<file path="src/rtl/sv32_page_walker_pkg.sv">
// Shared types for the Sv32 page-table walker: PTE layout, walk states and the
// TLB update word packing used by cva6_tlb_sv32.
package sv32_ptw_pkg;

  localparam int UPDATE_W      = 63;
  localparam int UPD_VALID_BIT = 62;
  localparam int UPD_IS4M_BIT  = 61;
  localparam int UPD_VPN_LSB   = 41;
  localparam int UPD_ASID_LSB  = 32;
  localparam int UPD_PTE_LSB   = 0;

  typedef struct packed {
    logic [11:0] ppn1;
    logic [9:0]  ppn0;
    logic [1:0]  rsw;
    logic        d;
    logic        a;
    logic        g;
    logic        u;
    logic        x;
    logic        w;
    logic        r;
    logic        v;
  } pte_t;

  typedef enum logic [2:0] {
    ST_IDLE,
    ST_L1_REQ,
    ST_L1_WAIT,
    ST_L0_REQ,
    ST_L0_WAIT,
    ST_DONE,
    ST_FAULT,
    ST_ABORT
  } walk_state_e;

  function automatic logic [UPDATE_W-1:0] pack_tlb_update(input logic       is_4m,
                                                          input logic [19:0] vpn,
                                                          input logic [8:0]  asid,
                                                          input pte_t        pte);
    return {1'b1, is_4m, vpn, asid, pte};
  endfunction

endpackage

</file>
<file path="src/rtl/sv32_page_walker_if.sv">
// Miss request channel and PTE read port of the Sv32 walker.
// Handshakes: a miss transfers on a rising edge where miss_valid_i & miss_ready_o;
// a PTE read is accepted where mem_req_o & mem_gnt_i, and its data returns on a
// later mem_rvalid_i pulse (exactly one per grant, no ready on the return path).
interface sv32_page_walker_if #(
  parameter int ASID_WIDTH = 1
);
  logic                  miss_valid_i;
  logic                  miss_ready_o;
  logic [31:0]           miss_vaddr_i;
  logic [ASID_WIDTH-1:0] miss_asid_i;
  logic                  mem_req_o;
  logic [33:0]           mem_addr_o;
  logic                  mem_gnt_i;
  logic                  mem_rvalid_i;
  logic [31:0]           mem_rdata_i;

  modport slave (
    input  miss_valid_i, miss_vaddr_i, miss_asid_i, mem_gnt_i, mem_rvalid_i, mem_rdata_i,
    output miss_ready_o, mem_req_o, mem_addr_o
  );

  modport master (
    output miss_valid_i, miss_vaddr_i, miss_asid_i, mem_gnt_i, mem_rvalid_i, mem_rdata_i,
    input  miss_ready_o, mem_req_o, mem_addr_o
  );
endinterface

</file>
<file path="src/rtl/sv32_page_walker_pte_check.sv">
// Combinational Sv32 PTE classification for one walk level.
module sv32_pte_check
  import sv32_ptw_pkg::*;
(
  input  pte_t pte_i,
  input  logic level1_i,
  output logic fault_o,
  output logic leaf_o,
  output logic is_4m_o
);

  // Permission/software bits travel raw into the TLB and play no part here.
  logic unused_bits;
  assign unused_bits = ^{pte_i.ppn1, pte_i.rsw, pte_i.d, pte_i.a, pte_i.g, pte_i.u};

  always_comb begin
    leaf_o  = pte_i.r | pte_i.x;
    is_4m_o = level1_i & leaf_o;
    fault_o = !pte_i.v
            | (!pte_i.r & pte_i.w)
            | (is_4m_o & (pte_i.ppn0 != '0))
            | (!level1_i & !leaf_o);
  end

endmodule

</file>
<file path="src/rtl/sv32_page_walker.sv">
// Sv32 two-level hardware page-table walker feeding cva6_tlb_sv32 update_i.
// One outstanding PTE read at a time; flush aborts and silently drains a walk.
module sv32_page_walker
  import sv32_ptw_pkg::*;
#(
  parameter int ASID_WIDTH = 1
) (
  input  logic                clk_i,
  input  logic                rst_i,
  input  logic                flush_i,
  input  logic [21:0]         satp_ppn_i,
  sv32_page_walker_if.slave   bus,
  output logic [UPDATE_W-1:0] update_o,
  output logic                page_fault_o,
  output logic                busy_o,
  output walk_state_e         state_o
);

  walk_state_e           state_q, state_d;
  logic [19:0]           vpn_q;
  logic [8:0]            asid_q;
  logic [21:0]           satp_q;
  pte_t                  pte_q;
  logic                  is_4m_q;
  logic [ASID_WIDTH-1:0] asid_in;
  logic                  level1, chk_fault, chk_leaf, chk_is_4m;
  logic                  accept, pte_arrives;

  logic unused_vaddr;
  assign unused_vaddr = ^bus.miss_vaddr_i[11:0];

  assign asid_in     = bus.miss_asid_i;
  assign level1      = (state_q == ST_L1_WAIT);
  assign accept      = (state_q == ST_IDLE) && bus.miss_valid_i;
  assign pte_arrives = ((state_q == ST_L1_WAIT) || (state_q == ST_L0_WAIT)) && bus.mem_rvalid_i;

  sv32_pte_check u_pte_check (
    .pte_i    (pte_t'(bus.mem_rdata_i)),
    .level1_i (level1),
    .fault_o  (chk_fault),
    .leaf_o   (chk_leaf),
    .is_4m_o  (chk_is_4m)
  );

  always_ff @(posedge clk_i) begin
    if (rst_i) state_q <= ST_IDLE;
    else       state_q <= state_d;
  end

  always_comb begin
    state_d = state_q;
    case (state_q)
      ST_IDLE: if (bus.miss_valid_i) state_d = ST_L1_REQ;
      ST_L1_REQ, ST_L0_REQ: begin
        // A granted read must still be drained even if the walk is abandoned.
        if (flush_i)            state_d = bus.mem_gnt_i ? ST_ABORT : ST_IDLE;
        else if (bus.mem_gnt_i) state_d = (state_q == ST_L1_REQ) ? ST_L1_WAIT : ST_L0_WAIT;
      end
      ST_L1_WAIT, ST_L0_WAIT: begin
        if (flush_i)               state_d = bus.mem_rvalid_i ? ST_IDLE : ST_ABORT;
        else if (bus.mem_rvalid_i) begin
          if (chk_fault)     state_d = ST_FAULT;
          else if (chk_leaf) state_d = ST_DONE;
          else               state_d = ST_L0_REQ;
        end
      end
      ST_DONE, ST_FAULT: state_d = ST_IDLE;
      ST_ABORT: if (bus.mem_rvalid_i) state_d = ST_IDLE;
      default: state_d = ST_IDLE;
    endcase
  end

  always_ff @(posedge clk_i) begin
    if (rst_i) begin
      vpn_q   <= '0;
      asid_q  <= '0;
      satp_q  <= '0;
      pte_q   <= '0;
      is_4m_q <= 1'b0;
    end else begin
      if (accept) begin
        vpn_q  <= bus.miss_vaddr_i[31:12];
        asid_q <= 9'(asid_in);
        satp_q <= satp_ppn_i;
      end
      if (pte_arrives) begin
        pte_q   <= pte_t'(bus.mem_rdata_i);
        is_4m_q <= chk_is_4m;
      end
    end
  end

  always_comb begin
    bus.miss_ready_o = (state_q == ST_IDLE);
    bus.mem_req_o    = (state_q == ST_L1_REQ) || (state_q == ST_L0_REQ);
    bus.mem_addr_o   = '0;
    if (state_q == ST_L1_REQ) bus.mem_addr_o = {satp_q, vpn_q[19:10], 2'b00};
    if (state_q == ST_L0_REQ) bus.mem_addr_o = {pte_q.ppn1, pte_q.ppn0, vpn_q[9:0], 2'b00};
    busy_o       = (state_q != ST_IDLE);
    update_o     = '0;
    if ((state_q == ST_DONE) && !flush_i) update_o = pack_tlb_update(is_4m_q, vpn_q, asid_q, pte_q);
    page_fault_o = (state_q == ST_FAULT) && !flush_i;
    state_o      = state_q;
  end

endmodule

</file>
<file path="src/flat_wrapper.sv">
// flat-port wrapper written by rule: the top's interface ports become plain ports
module sv32_page_walker_flat import sv32_ptw_pkg::*;
#(
  parameter int ASID_WIDTH = 1
)
  (clk_i, rst_i, flush_i, satp_ppn_i, update_o, page_fault_o, busy_o, state_o, bus_miss_valid_i, bus_miss_vaddr_i, bus_miss_asid_i, bus_mem_gnt_i, bus_mem_rvalid_i, bus_mem_rdata_i, bus_miss_ready_o, bus_mem_req_o, bus_mem_addr_o);
  sv32_page_walker_if #(.ASID_WIDTH(ASID_WIDTH)) bus_i ();
  input  logic clk_i;
  input  logic rst_i;
  input  logic flush_i;
  input  logic [21:0] satp_ppn_i;
  output logic [UPDATE_W-1:0] update_o;
  output logic page_fault_o;
  output logic busy_o;
  output walk_state_e state_o;
  input wire logic [$bits(bus_i.miss_valid_i)-1:0] bus_miss_valid_i;
  input wire logic [$bits(bus_i.miss_vaddr_i)-1:0] bus_miss_vaddr_i;
  input wire logic [$bits(bus_i.miss_asid_i)-1:0] bus_miss_asid_i;
  input wire logic [$bits(bus_i.mem_gnt_i)-1:0] bus_mem_gnt_i;
  input wire logic [$bits(bus_i.mem_rvalid_i)-1:0] bus_mem_rvalid_i;
  input wire logic [$bits(bus_i.mem_rdata_i)-1:0] bus_mem_rdata_i;
  output wire logic [$bits(bus_i.miss_ready_o)-1:0] bus_miss_ready_o;
  output wire logic [$bits(bus_i.mem_req_o)-1:0] bus_mem_req_o;
  output wire logic [$bits(bus_i.mem_addr_o)-1:0] bus_mem_addr_o;
  assign bus_i.miss_valid_i = bus_miss_valid_i;
  assign bus_i.miss_vaddr_i = bus_miss_vaddr_i;
  assign bus_i.miss_asid_i = bus_miss_asid_i;
  assign bus_i.mem_gnt_i = bus_mem_gnt_i;
  assign bus_i.mem_rvalid_i = bus_mem_rvalid_i;
  assign bus_i.mem_rdata_i = bus_mem_rdata_i;
  assign bus_miss_ready_o = bus_i.miss_ready_o;
  assign bus_mem_req_o = bus_i.mem_req_o;
  assign bus_mem_addr_o = bus_i.mem_addr_o;
  sv32_page_walker #(.ASID_WIDTH(ASID_WIDTH)) u_core (.clk_i(clk_i), .rst_i(rst_i), .flush_i(flush_i), .satp_ppn_i(satp_ppn_i), .bus(bus_i), .update_o(update_o), .page_fault_o(page_fault_o), .busy_o(busy_o), .state_o(state_o));
endmodule
</file>
<file path="config.mk">
export PLATFORM = asap7
export DESIGN_NAME = sv32_page_walker_flat
export DESIGN_NICKNAME = d
export VERILOG_FILES = /design/src/rtl/sv32_page_walker_pkg.sv /design/src/rtl/sv32_page_walker_if.sv /design/src/rtl/sv32_page_walker_pte_check.sv /design/src/rtl/sv32_page_walker.sv /design/src/flat_wrapper.sv
export SDC_FILE = /design/constraint.sdc
export NUM_CORES = 1
export LEC_CHECK = 0
export BUFFER_PORTS_ARGS = -buffer_cell BUFx2_ASAP7_75t_R
export CORE_MARGIN = 2
export CORE_UTILIZATION = 50
export CORNER = BC
export DETAILED_ROUTE_END_ITERATION = 7
export PLACE_DENSITY_LB_ADDON = 0.1
export SYNTH_ARGS = -nofsm -noshare
export SYNTH_HDL_FRONTEND = slang
export SYNTH_HIERARCHICAL = 1
export SYNTH_MINIMUM_KEEP_SIZE = 0
export SYNTH_SLANG_ARGS = --single-unit
</file>
<file path="constraint.sdc">
# times in ps, capacitances in fF
create_clock -name clk_i -period 280 [get_ports clk_i]
set_input_delay 28 -clock clk_i [delete_from_list [all_inputs] [get_ports clk_i]]
set_output_delay 28 -clock clk_i [all_outputs]
set_load 2 [all_outputs]
</file>
==> results of run 1 <==
path summary, 6_finish.rpt:
path / from / end / slack, ps / cells past startpoint
max: u_core/state_o[0] / update_o[59] / 8 / 4
min reg2reg: u_core/pte_q[4] / u_core/pte_q[4] / 58 / 2
min: rst_i / u_core/state_o[1] / 3 / 3
max reg2reg: u_core/state_o[1] / u_core/vpn_q[12] / 61 / 6
power breakdown:
part           internal [W]  total, W  switching, W
registers          0.000694  0.000844      0.000150
logic              0.000563   0.00114      0.000579
clock network      0.000160  0.000316      0.000156
worst max-delay path, delay by kind of cell, from the launching register on:
kind	cells	cell delay, ps
buf+inv	2	45
flops	1	62
simple gates	2	71
cell type report:
cell class	count	area, µm²
multi-input combinational	314	31.61
tie	10	0.4374
clock buffer	13	1.691
timing repair buffer	262	19.60
clock inverter	3	0.2624
inverter	45	1.997
tap	80	2.333
fill	638	37.97
sequential	79	23.08
metal layers:
| layer | vias to the layer above | part of all wire | track usage |
|---|---|---|---|
| M7 | - | 0 | 0 |
| M6 | 0 | 0 | 0 |
| M5 | 0 | 0.057 | 0.03243 |
| M4 | 101 | 0.12 | 0.04636 |
| M3 | 376 | 0.44 | 0.1605 |
| M2 | 2802 | 0.38 | 0.1924 |
| M1 | 2111 | - | - |
cell families after synthesis:
group / synth area share
DFF: 0.3752
and+or+nand+nor: 0.2543
other: 0.0007124
buffers and inverters: 0.1095
AOI/OAI and AO/OA: 0.2577
xor gates and xnor gates: 0.002612
cell usage after synthesis (2+ instances only):
master,instances,area share
NOR2x1_ASAP7_75t_R,59,0.084
NAND2x1_ASAP7_75t_R,93,0.13
AO21x1_ASAP7_75t_R,19,0.027
OA211x2_ASAP7_75t_R,110,0.21
AND4x1_ASAP7_75t_R,3,0.0050
INVx1_ASAP7_75t_R,43,0.031
AND2x2_ASAP7_75t_R,5,0.0071
BUFx6f_ASAP7_75t_R,4,0.0095
DFFHQNx1_ASAP7_75t_R,79,0.38
AO221x1_ASAP7_75t_R,2,0.0047
OR3x1_ASAP7_75t_R,3,0.0043
BUFx2_ASAP7_75t_R,40,0.047
AND3x1_ASAP7_75t_R,2,0.0028
OA21x2_ASAP7_75t_R,3,0.0050
INVx2_ASAP7_75t_R,2,0.0019
BUFx3_ASAP7_75t_R,11,0.016
OR4x1_ASAP7_75t_R,6,0.010
registers in the layout (all words and copies together) (netlist names):
name,flops
u_core/asid_q,1
u_core/is_4m_q,1
u_core/vpn_q,20
u_core/pte_q,32
u_core/satp_q,22
u_core/state_o,3
metrics by stage:
step | total power [W] | cell area [µm²] | hold slack (ps) | utilization | setup slack (ps)
6_report | 0.002302 | 81.01 | 2.624 | 0.6809 | 8.291
3_5_place_dp | 0.001969 | 73.54 | 50.61 | 0.6181 | 56.84
2_1_floorplan | 0.001811 | 61.79 | 33.61 | - | 62.51
4_1_cts | 0.002300 | 80.67 | 0.008257 | 0.6781 | 2.982
5_1_grt | 0.002377 | 81.01 | 0.2215 | 0.6809 | 0.5143
3_3_place_gp | 0.001961 | 73.54 | 50.46 | 0.6181 | 57.49
cells in the final DEF, fill, tap and decap left out, types with 5 or more instances in the layout:
cell type,n
AND2x2_ASAP7_75t_R,5
AO21x1_ASAP7_75t_R,19
BUFx2_ASAP7_75t_R,250
BUFx3_ASAP7_75t_R,7
BUFx4_ASAP7_75t_R,10
BUFx6f_ASAP7_75t_R,5
DFFHQNx1_ASAP7_75t_R,76
INVx1_ASAP7_75t_R,43
NAND2x1_ASAP7_75t_R,93
NOR2x1_ASAP7_75t_R,59
OA211x2_ASAP7_75t_R,110
OR4x1_ASAP7_75t_R,5
TIELOx1_ASAP7_75t_R,10
what timing repair did:
action,in CTS,in global routing
gates resized for setup,0,3
endpoints found under the setup margin,0,46
hold buffers,71,4
hold endpoints to repair,71,4
==> results, run 1 <==
- The flow ran to the end, and the final reports show no timing, DRC or antenna violations.
- The critical path launch point type is a flop.
- The floorplan step defined a core boundary enclosing 119.0 µm².
- Setup violations remaining at the end of the flow were counted as 0.
- The maximum fanout encountered on the critical timing path is 25.
- The total length of routed M3 wires is 760 µm.
- The clock input transition at the sequential cells of the worst setup and hold paths is 18 ps.
- Power spread over the standard cell area amounts to about 28000 nW/µm².
- The longest individual stage delay on the worst path is 62 ps.
- The count of endpoints failing hold in the final timing report is 0.
- After synthesis, the share of flip-flops with an asynchronous set or reset is 0.
- The overall die height is 15.08 µm.
- The post-detailed-route DRC marker count is 0.
- Summed over all layers, the routed wires come to ~1.7 mm.
- The master of the slowest instance on the critical path is DFFHQNx2_ASAP7_75t_R.
- Yosys printed 34 warnings.
- In the final routing, the length of wire on M2 measures 654 µm.
- The number of global-route vias before repair was around 5.0k.
- The worst setup path is captured at a primary output.
- Entering global routing, the biggest net connects 46 pins.
- The post-CTS setup buffer count is 0.
- The number of pins with negative max-slew slack in the final report is 0.
- For this block, the initial DRC count from the detailed router was 183.
- The smallest clock period supported by the final layout is computed as 271.7 ps.
- The total half-perimeter wirelength after legalization and detailed placement is approximately 1.3 mm.
- The final setup TNS is 0 ps.
- The period utilization is 0.9704.
- Clock tree synthesis found a total of 79 sinks.
- The longest clock path from root to sink contains 2 buffers.
- The max-capacitance violation count is 0.
- The die footprint is about 230 µm².
- Synthesis produced 495 cells.
- The number of vias in the routed layout is 5390.
- In the global route stage, overall resource usage came out at 0.08787.
- The finished layout holds 806 standard cells, fillers aside.
- The most used flip-flop cell after synthesis is DFFHQNx1_ASAP7_75t_R.
- The buffer cell driving the clock tree root is BUFx4_ASAP7_75t_R.
- The critical path arrival is 244 ps.
- The number of antenna diodes in the final layout is 0.
- The final weighted congestion in routability-driven placement is 0.5920.
- The first global-routing pass estimated between 2 and 3 mm of wire.
- Dividing the detail-routed via count by the number of cells gives 6.687.
- The synthesized area per cell is 0.1240 µm².
- The relative max-transition margin is 0.6349.
- The actual transition at the worst max-transition pin is 116.8 ps.
- Summed over all cells, the static leakage comes to 49.91 nW.
- In this run the horizontal extent of the chip is 15.08 µm.
- The post-synthesis cell area is 61.40 µm².
- The total overflow left after global routing is 0.
- The type of the worst setup path is flop to primary output.
- The routed length per placed instance is 2.145 µm.
- The depth of the CTS H-tree is 3.
- Timing would allow up to ~3700 MHz.
- In this run, placement finished with an instance count of 715.
- At the end of the flow, the number of nets in the layout was 814.
- The first detailed-routing pass ran for 4 iterations.
- The CTS buffer count is 9.
- Once detail routing completed, the nets flagged for antenna violations numbered 0.
- Buffers placed on the I/O ports in this run total between 150 and 200.
- Detailed routing placed a total of ~220 µm of wire on M4.
- The number of placement rows is 40.
- The path category of the worst min-delay check is primary input to flop.
- The signal on the critical path passes through OR4x2 > BUFx6f > NOR2x1 > BUFx2.
- Setup repair after global routing left no endpoint under its margin.
- For the worst-skew pair, the clock arrives at the later sink with an insertion delay of 47 ps.
- Counting distinct cell types in the post-synthesis netlist gives 28.
- The sequential area share after synthesis is 0.3752.
- The share of cells above drive strength 1 is 0.5620.
- The required time of the critical path is 252 ps.
- Across the routed clock network, the largest skew measured is 2.231 ps.
- The CTS tree is built.
- VDD sags by at most 13.61 mV.
- The effective utilization at floorplan is 0.5160.
- The count of state elements after synthesis is 79.
- Compared with the post-synthesis result, the final layout area differs by 31.94%.
- During I/O placement, the number of pins put on the boundary was approximately 200.
No activity file was read; power rests on OpenSTA's default activity.
==> run 2, diff against run 1 <==
--- a/config.mk
+++ b/config.mk
@@ -6,11 +6,13 @@
 export NUM_CORES = 1
 export LEC_CHECK = 0
 export BUFFER_PORTS_ARGS = -buffer_cell BUFx2_ASAP7_75t_R
+export CAP_MARGIN = 25
 export CORE_MARGIN = 2
 export CORE_UTILIZATION = 50
 export CORNER = BC
 export DETAILED_ROUTE_END_ITERATION = 7
 export PLACE_DENSITY_LB_ADDON = 0.1
+export REMOVE_ABC_BUFFERS = 1
 export SYNTH_ARGS = -nofsm -noshare
 export SYNTH_HDL_FRONTEND = slang
 export SYNTH_HIERARCHICAL = 1
==> run 2 against run 1 <==
Effect of this change: global-route usage decreased by 0.14 points; critical endpoint is now update_o[22]; largest power group unchanged; die area did not move; register-to-register slack improved by 3 ps; critical path type unchanged.
==> results, run 2 (synthesis results as in run 1) <==
- The number of pins with negative max-slew slack in the final report is 0.
- The logic depth of the worst setup path including buffers is 4.
- Timing would allow up to 3709 MHz.
- The required time of the critical path is 252 ps.
- Summed over all cells, the static leakage comes to 49.65 nW.
- Leaving out fill and tap cells, the most frequent cells in the layout are BUFx2_ASAP7_75t_R, OA211x2_ASAP7_75t_R, NAND2x1_ASAP7_75t_R.
- Setup violations remaining at the end of the flow were counted as 0.
- The worst flop-to-flop path startpoint is u_core/state_o[2].
- The number of primary I/O pins is around 200.
- The worst setup slack after placement is 59.96 ps.
- The largest single stage delay on the critical path is 64 ps.
- Routability-driven placement finished with a final weighted congestion of between 0.5 and 0.6.
- Counting every sink on the clock net gives between 70 and 80.
- Setup repair after global routing left no endpoint under its margin.
- Detailed placement ended at an HPWL of 1.219 mm.
- The most common library cell in the layout ignoring fill and taps is BUFx2_ASAP7_75t_R.
- The post-detailed-route via-to-cell ratio is 6.621.
- The post-detailed-routing wire length is 1.682 mm.
- The DRC violation total after the first TritonRoute iteration is between 150 and 200.
- The clock insertion delay at the later pin of the skew report is approximately 47 ps.
- Data on the critical path arrives at its endpoint at between 200 and 250 ps.
- After routing the design area is 80.99 µm².
- The max-capacitance violation count is 0.
- The flow ran to the end, and the final reports show no timing, DRC or antenna violations.
- The number of vias in the routed layout is 5343.
- The critical path launch point is u_core/state_o[2].
- The share of cells above drive strength 1 is 0.5612.
- Once detail routing completed, the nets flagged for antenna violations numbered 0.
- Headroom to the max-slew limit came out at 0.6598.
- Entering global routing, the biggest net connects 36 pins.
- The clock input transition at the sequential cells of the worst setup and hold paths is 18 ps.
- The period utilization is 0.9629.
- In this run the critical register-to-register path is captured at u_core/satp_q[15].
- The number of global-route vias before repair was 5021.
- The depth of the CTS H-tree is 3.
- The first global-routing pass estimated around 2.6 mm of wire.
- The number of buffers on the longest clock path is 2.
- The count of endpoints failing hold in the final timing report is 0.
- The register with the highest flop count is u_core/pte_q.
- The buffer cell driving the clock tree root is BUFx4_ASAP7_75t_R.
- The die extent in x is around 15 µm.
- The final global-route overflow total is 0.
- The count of buffers from port buffering is 174.
- The net count of the finished layout is around 820.
- The worst setup margin is between 10 and 15 ps.
- The routed length per placed instance is between 2 and 2.5 µm.
- The effective utilization at floorplan is 0.5160.
- TritonCTS built the clock tree.
- The CTS buffer count is 9.
- The placed cell area is 73.63 µm².
- The critical path goes through OR4x2 > BUFx3 > NOR2x1 > BUFx2.
- Measured along the y axis, the die boundary spans 15.08 µm.
- The number of buffers and inverters on the critical path is 2.
- The area growth from synthesis to layout is 31.92%.
- Detailed routing placed a total of 746 µm of wire on M3.
- The largest registers in the layout are u_core/pte_q: 32 flops, u_core/satp_q: 22 flops, u_core/vpn_q: 20 flops.
- The register with the most flip-flops in the layout has 32 of them.
- After detailed routing, the wire length on M2 is 622 µm.
- The floorplan has 40 rows.
- The power per standard cell area is ~28000 nW/µm².
- The critical path in this run is classified as flop to primary output.
- In the global route stage, overall resource usage came out at 0.08646.
- The maximum vdd drop is 14.97 mV.
- Measured in cells, the most critical reg-to-reg path has a length of 5.
- The category of the worst setup path capture point is a primary output.
- The critical path launch point type is a flop.
- The tightest min-delay check is of the primary input to flop type.
- The die footprint is 227.4 µm².
- The number of diodes is 0.
- The master of the slowest instance on the critical path is DFFHQNx1_ASAP7_75t_R.
- The cell family contributing the most delay on the critical path is flip-flops.
- Fill cells in the final layout number 670.
- The worst register-to-register path has a setup slack of 64 ps.
- The core footprint is around 120 µm².
- Summed over all nets, wire length on M4 after detailed routing comes to approximately 190 µm.
- The count of TritonRoute iterations in the first routing pass is 4.
- Between clock sinks in the finished design, the worst skew comes to between 2 and 3 ps.
- Post-CTS timing repair inserted 0 buffers for setup.
- For the finished layout, the period the worst path requires is 269.6 ps.
- Along the worst path, the maximum fanout reaches 26.
- At the pin with the least slew margin, the transition time is 108.9 ps.
- Following the worst setup path forward leads to its endpoint at update_o[22].
- The post-detailed-route DRC marker count is 0.
## run 2: cell types whose count changed in the layout (fill, tap and decap cells not counted), sizes merged
| cell | change |
|---|---|
| INV | -2 |
| BUF | +3 |
## run 2: per-layer routing
layer	up-vias	GRT usage
M1	2113	-
M2	2714	0.1847
M3	395	0.1585
M4	117	0.03844
M5	2	0.04406
M6	2	0
M7	-	0
## run 2: power breakdown
group | switching [W] | internal [W]
Clock | 0.000148 | 0.000157
Sequential | 0.000152 | 0.000694
Combinational | 0.000571 | 0.000564
Total | 0.000870 | 0.00141
## run 2: layout make-up
cell class              instances  area (µm²)  share of cell area
clock inverters                 1     0.07290           0.0009001
multi-input cells             314       31.61              0.3903
inverters                      45       1.997             0.02466
flip-flops and latches         79       23.07              0.2848
well taps                      80       2.333             0.02880
repair buffers                263       19.67              0.2428
tie cells                      10      0.4374            0.005401
clock buffers                  15       1.808             0.02232
## run 2: through the flow
stage	power [W]	hold slack, ps	utilization	setup TNS [ps]	std cells
floorplan	0.001762	33.61	-	-18432	448
global placement	0.001957	50.43	0.6189	0	716
detailed placement	0.001967	50.53	0.6189	0	716
CTS	0.002287	0.1359	0.6776	0	802
global route	0.002367	0.1801	0.6808	0	807
finish	0.002284	2.949	0.6808	0	807
## run 2: repair_timing
item | 4_1_cts | 5_1_grt
resized for setup | 0 | 1
endpoints found under the setup margin | 0 | 32
endpoints found under the hold margin | 70 | 5
hold buffers | 70 | 5
## run 2: worst min-delay path by stage
| stage | from | end | slack [ps] | depth (start not counted) |
|---|---|---|---|---|
| after floorplan | rst_i | u_core/state_o[1] | 34 | 2 |
| after global placement | bus_mem_rdata_i[29] | u_core/pte_q[29] | 50 | 2 |
| after detailed placement | bus_mem_rdata_i[22] | u_core/pte_q[22] | 51 | 2 |
| after CTS | bus_mem_rdata_i[13] | u_core/pte_q[13] | 0.1 | 2 |
| after global routing | bus_mem_rdata_i[16] | u_core/pte_q[16] | 0.2 | 2 |
| final | bus_mem_rdata_i[16] | u_core/pte_q[16] | 3 | 2 |
==> run 3, diff against run 2 <==
--- a/config.mk
+++ b/config.mk
@@ -6,9 +6,11 @@
 export NUM_CORES = 1
 export LEC_CHECK = 0
 export BUFFER_PORTS_ARGS = -buffer_cell BUFx2_ASAP7_75t_R
-export CAP_MARGIN = 25
+export CAP_MARGIN = 20
+export CELL_PAD_IN_SITES_DETAIL_PLACEMENT = 0
+export CELL_PAD_IN_SITES_GLOBAL_PLACEMENT = 1
 export CORE_MARGIN = 2
-export CORE_UTILIZATION = 50
+export CORE_UTILIZATION = 37
 export CORNER = BC
 export DETAILED_ROUTE_END_ITERATION = 7
 export PLACE_DENSITY_LB_ADDON = 0.1
==> run 3 against run 2 <==
Effect of this change: die area grew 25%; first-iteration DRC count shrank 9.2%; largest cell class unchanged; core utilization shrank 18 points; via count shrank 1.7%.
==> results, run 3 (synthesis results as in run 1) <==
- The run finished with clean final reports.
- The worst hold path begins at bus_miss_vaddr_i[26].
- The top cell types in the final layout, fill and taps aside, are BUFx2_ASAP7_75t_R, OA211x2_ASAP7_75t_R, NAND2x1_ASAP7_75t_R.
- Setup violations remaining at the end of the flow were counted as 0.
- The required time of the critical path is 252 ps.
- The final layout contains routed wiring with a total length of 1.755 mm.
- At the worst endpoint, the arrival time is 243 ps.
- The die footprint is 285.0 µm².
- For this design the static power due to leakage is about 50 nW.
- The worst clock skew is 2.561 ps.
- By startpoint and endpoint, the worst setup path is classified as flop to primary output.
- The die extent in x is around 17 µm.
- The share of cells above drive strength 1 is 0.5618.
- After detailed routing, the average wire length per cell comes to 2.135 µm.
- The time the worst path needs with I/O delays and setup is 271.1 ps.
- The worst hold path belongs to the class primary input to flop.
- The clock input transition at the sequential cells of the worst setup and hold paths is 19 ps.
- The register with the most flip-flops in the layout has 32 of them.
- At the pin with the least slew margin, the transition time is 111.7 ps.
- The number of vias in the routed layout is 5253.
- Leaving out fill and tap cells, the most frequent cell in the layout is BUFx2_ASAP7_75t_R.
- For this design, the sink count on the clock tree is 79.
- TritonCTS built the clock tree.
- The final weighted congestion in routability-driven placement is ~0.56.
- The post-layout utilization of the core is 0.4993.
- CTS built an H-tree with a depth of 3.
- The period utilization is 0.9681.
- STA classifies the critical path endpoint as a primary output.
- In the routed design, unresolved DRC markers number 0.
- The count of endpoints failing hold in the final timing report is 0.
- The max-capacitance violation count is 0.
- Across every metal layer, demand over resource in global routing totals 0.07301.
- The area of all placed cells without fillers is 81.09 µm².
- The worst pin sits at a relative slew slack of 0.6508.
- 0 antenna diodes ended up in the layout.
- For this run, the detailed router's first-pass iteration total came to 4.
- The fmax is 3689 MHz.
- In this run the core area contains 47 standard-cell rows.
- The final setup TNS is 0 ps.
- No sink is reached through more buffers than the 2 on the longest clock path.
- Buffers inserted during clock tree synthesis total 9.
- After floorplanning, the core was sized to cover about 160 µm².
- The number of primary I/O pins is 197.
- The largest registers in the layout are u_core/pte_q: 32 flops, u_core/satp_q: 22 flops, u_core/vpn_q: 20 flops.
- In this run the power density over the cells is 27670 nW/µm².
- The maximum vdd drop is 6.315 mV.
- In this run the critical register-to-register path is launched from u_core/state_o[2].
- The post-route antenna net violation count is 0.
- The area added between synthesis and finish is 32.08%.
- The maximum number of pins on one net before global-route repair is 41.
- The worst setup margin is just under 9 ps.
- The most critical setup path has its startpoint at u_core/state_o[1].
- The buffer cell driving the clock tree root is BUFx4_ASAP7_75t_R.
- Summed over all nets, the half-perimeter wirelength after detailed placement is ~1.3 mm.
- Ranked by flip-flop count, first place goes to u_core/pte_q.
- The initial utilization of the core area, before any placement, comes to 0.3780.
- The overall die height is 16.88 µm.
- For this block, the initial DRC count from the detailed router was 148.
- Before CTS, the worst setup slack after placement is 48.43 ps.
- Port buffering added 174 buffers.
- STA classifies the critical path startpoint as a flop.
- In this run the worst path has a maximum fanout of 25.
- The number of pins with negative max-slew slack in the final report came to 0.
- Using the TritonRoute via totals, the vias-per-cell ratio works out to between 6 and 7.
- Setup repair after global routing left no endpoint under its margin.
- The placed cell area is approximately 74 µm².
- The final global-route overflow total is 0.
- The design draws between 0.002 and 0.0025 W.
- The first global-routing pass estimated 2.651 mm of wire.
- The number of nets in the final layout is 816.
- The clock insertion delay at the later pin of the skew report is 47 ps.
- The number of global-route vias before repair is between 4k and 5k.
[run 3: cell count changes in the layout (fill, tap and decap cells not counted)]
cell | previous run | this run
BUFx12_ASAP7_75t_R | 2 | 0
BUFx2_ASAP7_75t_R | 250 | 251
BUFx3_ASAP7_75t_R | 9 | 11
BUFx4f_ASAP7_75t_R | 3 | 4
BUFx6f_ASAP7_75t_R | 5 | 3
INVx2_ASAP7_75t_R | 2 | 1
INVx3_ASAP7_75t_R | 1 | 3
[run 3: final timing paths]
path	cells after the start	slack [ps]	end
max	5	9	update_o[62]
min	3	10	u_core/vpn_q[14]
max reg2reg	4	56	u_core/pte_q[23]
min reg2reg	2	58	u_core/satp_q[13]
[run 3: power by group]
part	internal [W]	switching [W]	total [W]
clock	0.000119	0.000151	0.000270
sequential	0.000693	0.000147	0.000840
combinational	0.000562	0.000572	0.00113
total	0.00137	0.000869	0.00224
[run 3: timing repair]
item	in CTS	in global routing
resized for setup	1	1
setup buffers	0	1
endpoints found under the setup margin	15	52
endpoints found under the hold margin	75	1
hold buffers	75	1
[run 3: worst max-delay path, stage by stage, from the launching register on]
cell,delay (ps)
DFFHQNx2_ASAP7_75t_R,50
INVx3_ASAP7_75t_R,20
OR4x2_ASAP7_75t_R,38
BUFx3_ASAP7_75t_R,28
INVx1_ASAP7_75t_R,16
BUFx2_ASAP7_75t_R,18
[run 3: final cells by class]
class,instances,area (µm²)
tap,94,2.741
timing repair buffer,264,19.62
clock buffer,14,1.458
tie,10,0.4374
multi-input combinational,314,31.61
sequential,79,23.07
fill,935,81.31
clock inverter,2,0.1458
inverter,45,2.012
[run 3: metrics by stage]
| stage | std cells | hold WS (ps) |
|---|---|---|
| after floorplan | 448 | 33.61 |
| after global placement | 729 | 50.39 |
| after detailed placement | 729 | 50.52 |
| after CTS | 820 | 0.3677 |
| after global routing | 822 | 5.811 |
| final | 822 | 9.820 |
[run 3: per-layer routing]
| layer | up-vias | wire [µm] | global-route usage | part of all wire |
|---|---|---|---|---|
| M7 | - | 0 | 0 | 0 |
| M6 | 0 | 0 | 0 | 0 |
| M5 | 0 | 99 | 0.02629 | 0.056 |
| M4 | 101 | 203 | 0.04007 | 0.12 |
| M3 | 309 | 752 | 0.1338 | 0.43 |
| M2 | 2728 | 700 | 0.1583 | 0.40 |
| M1 | 2115 | - | - | - |
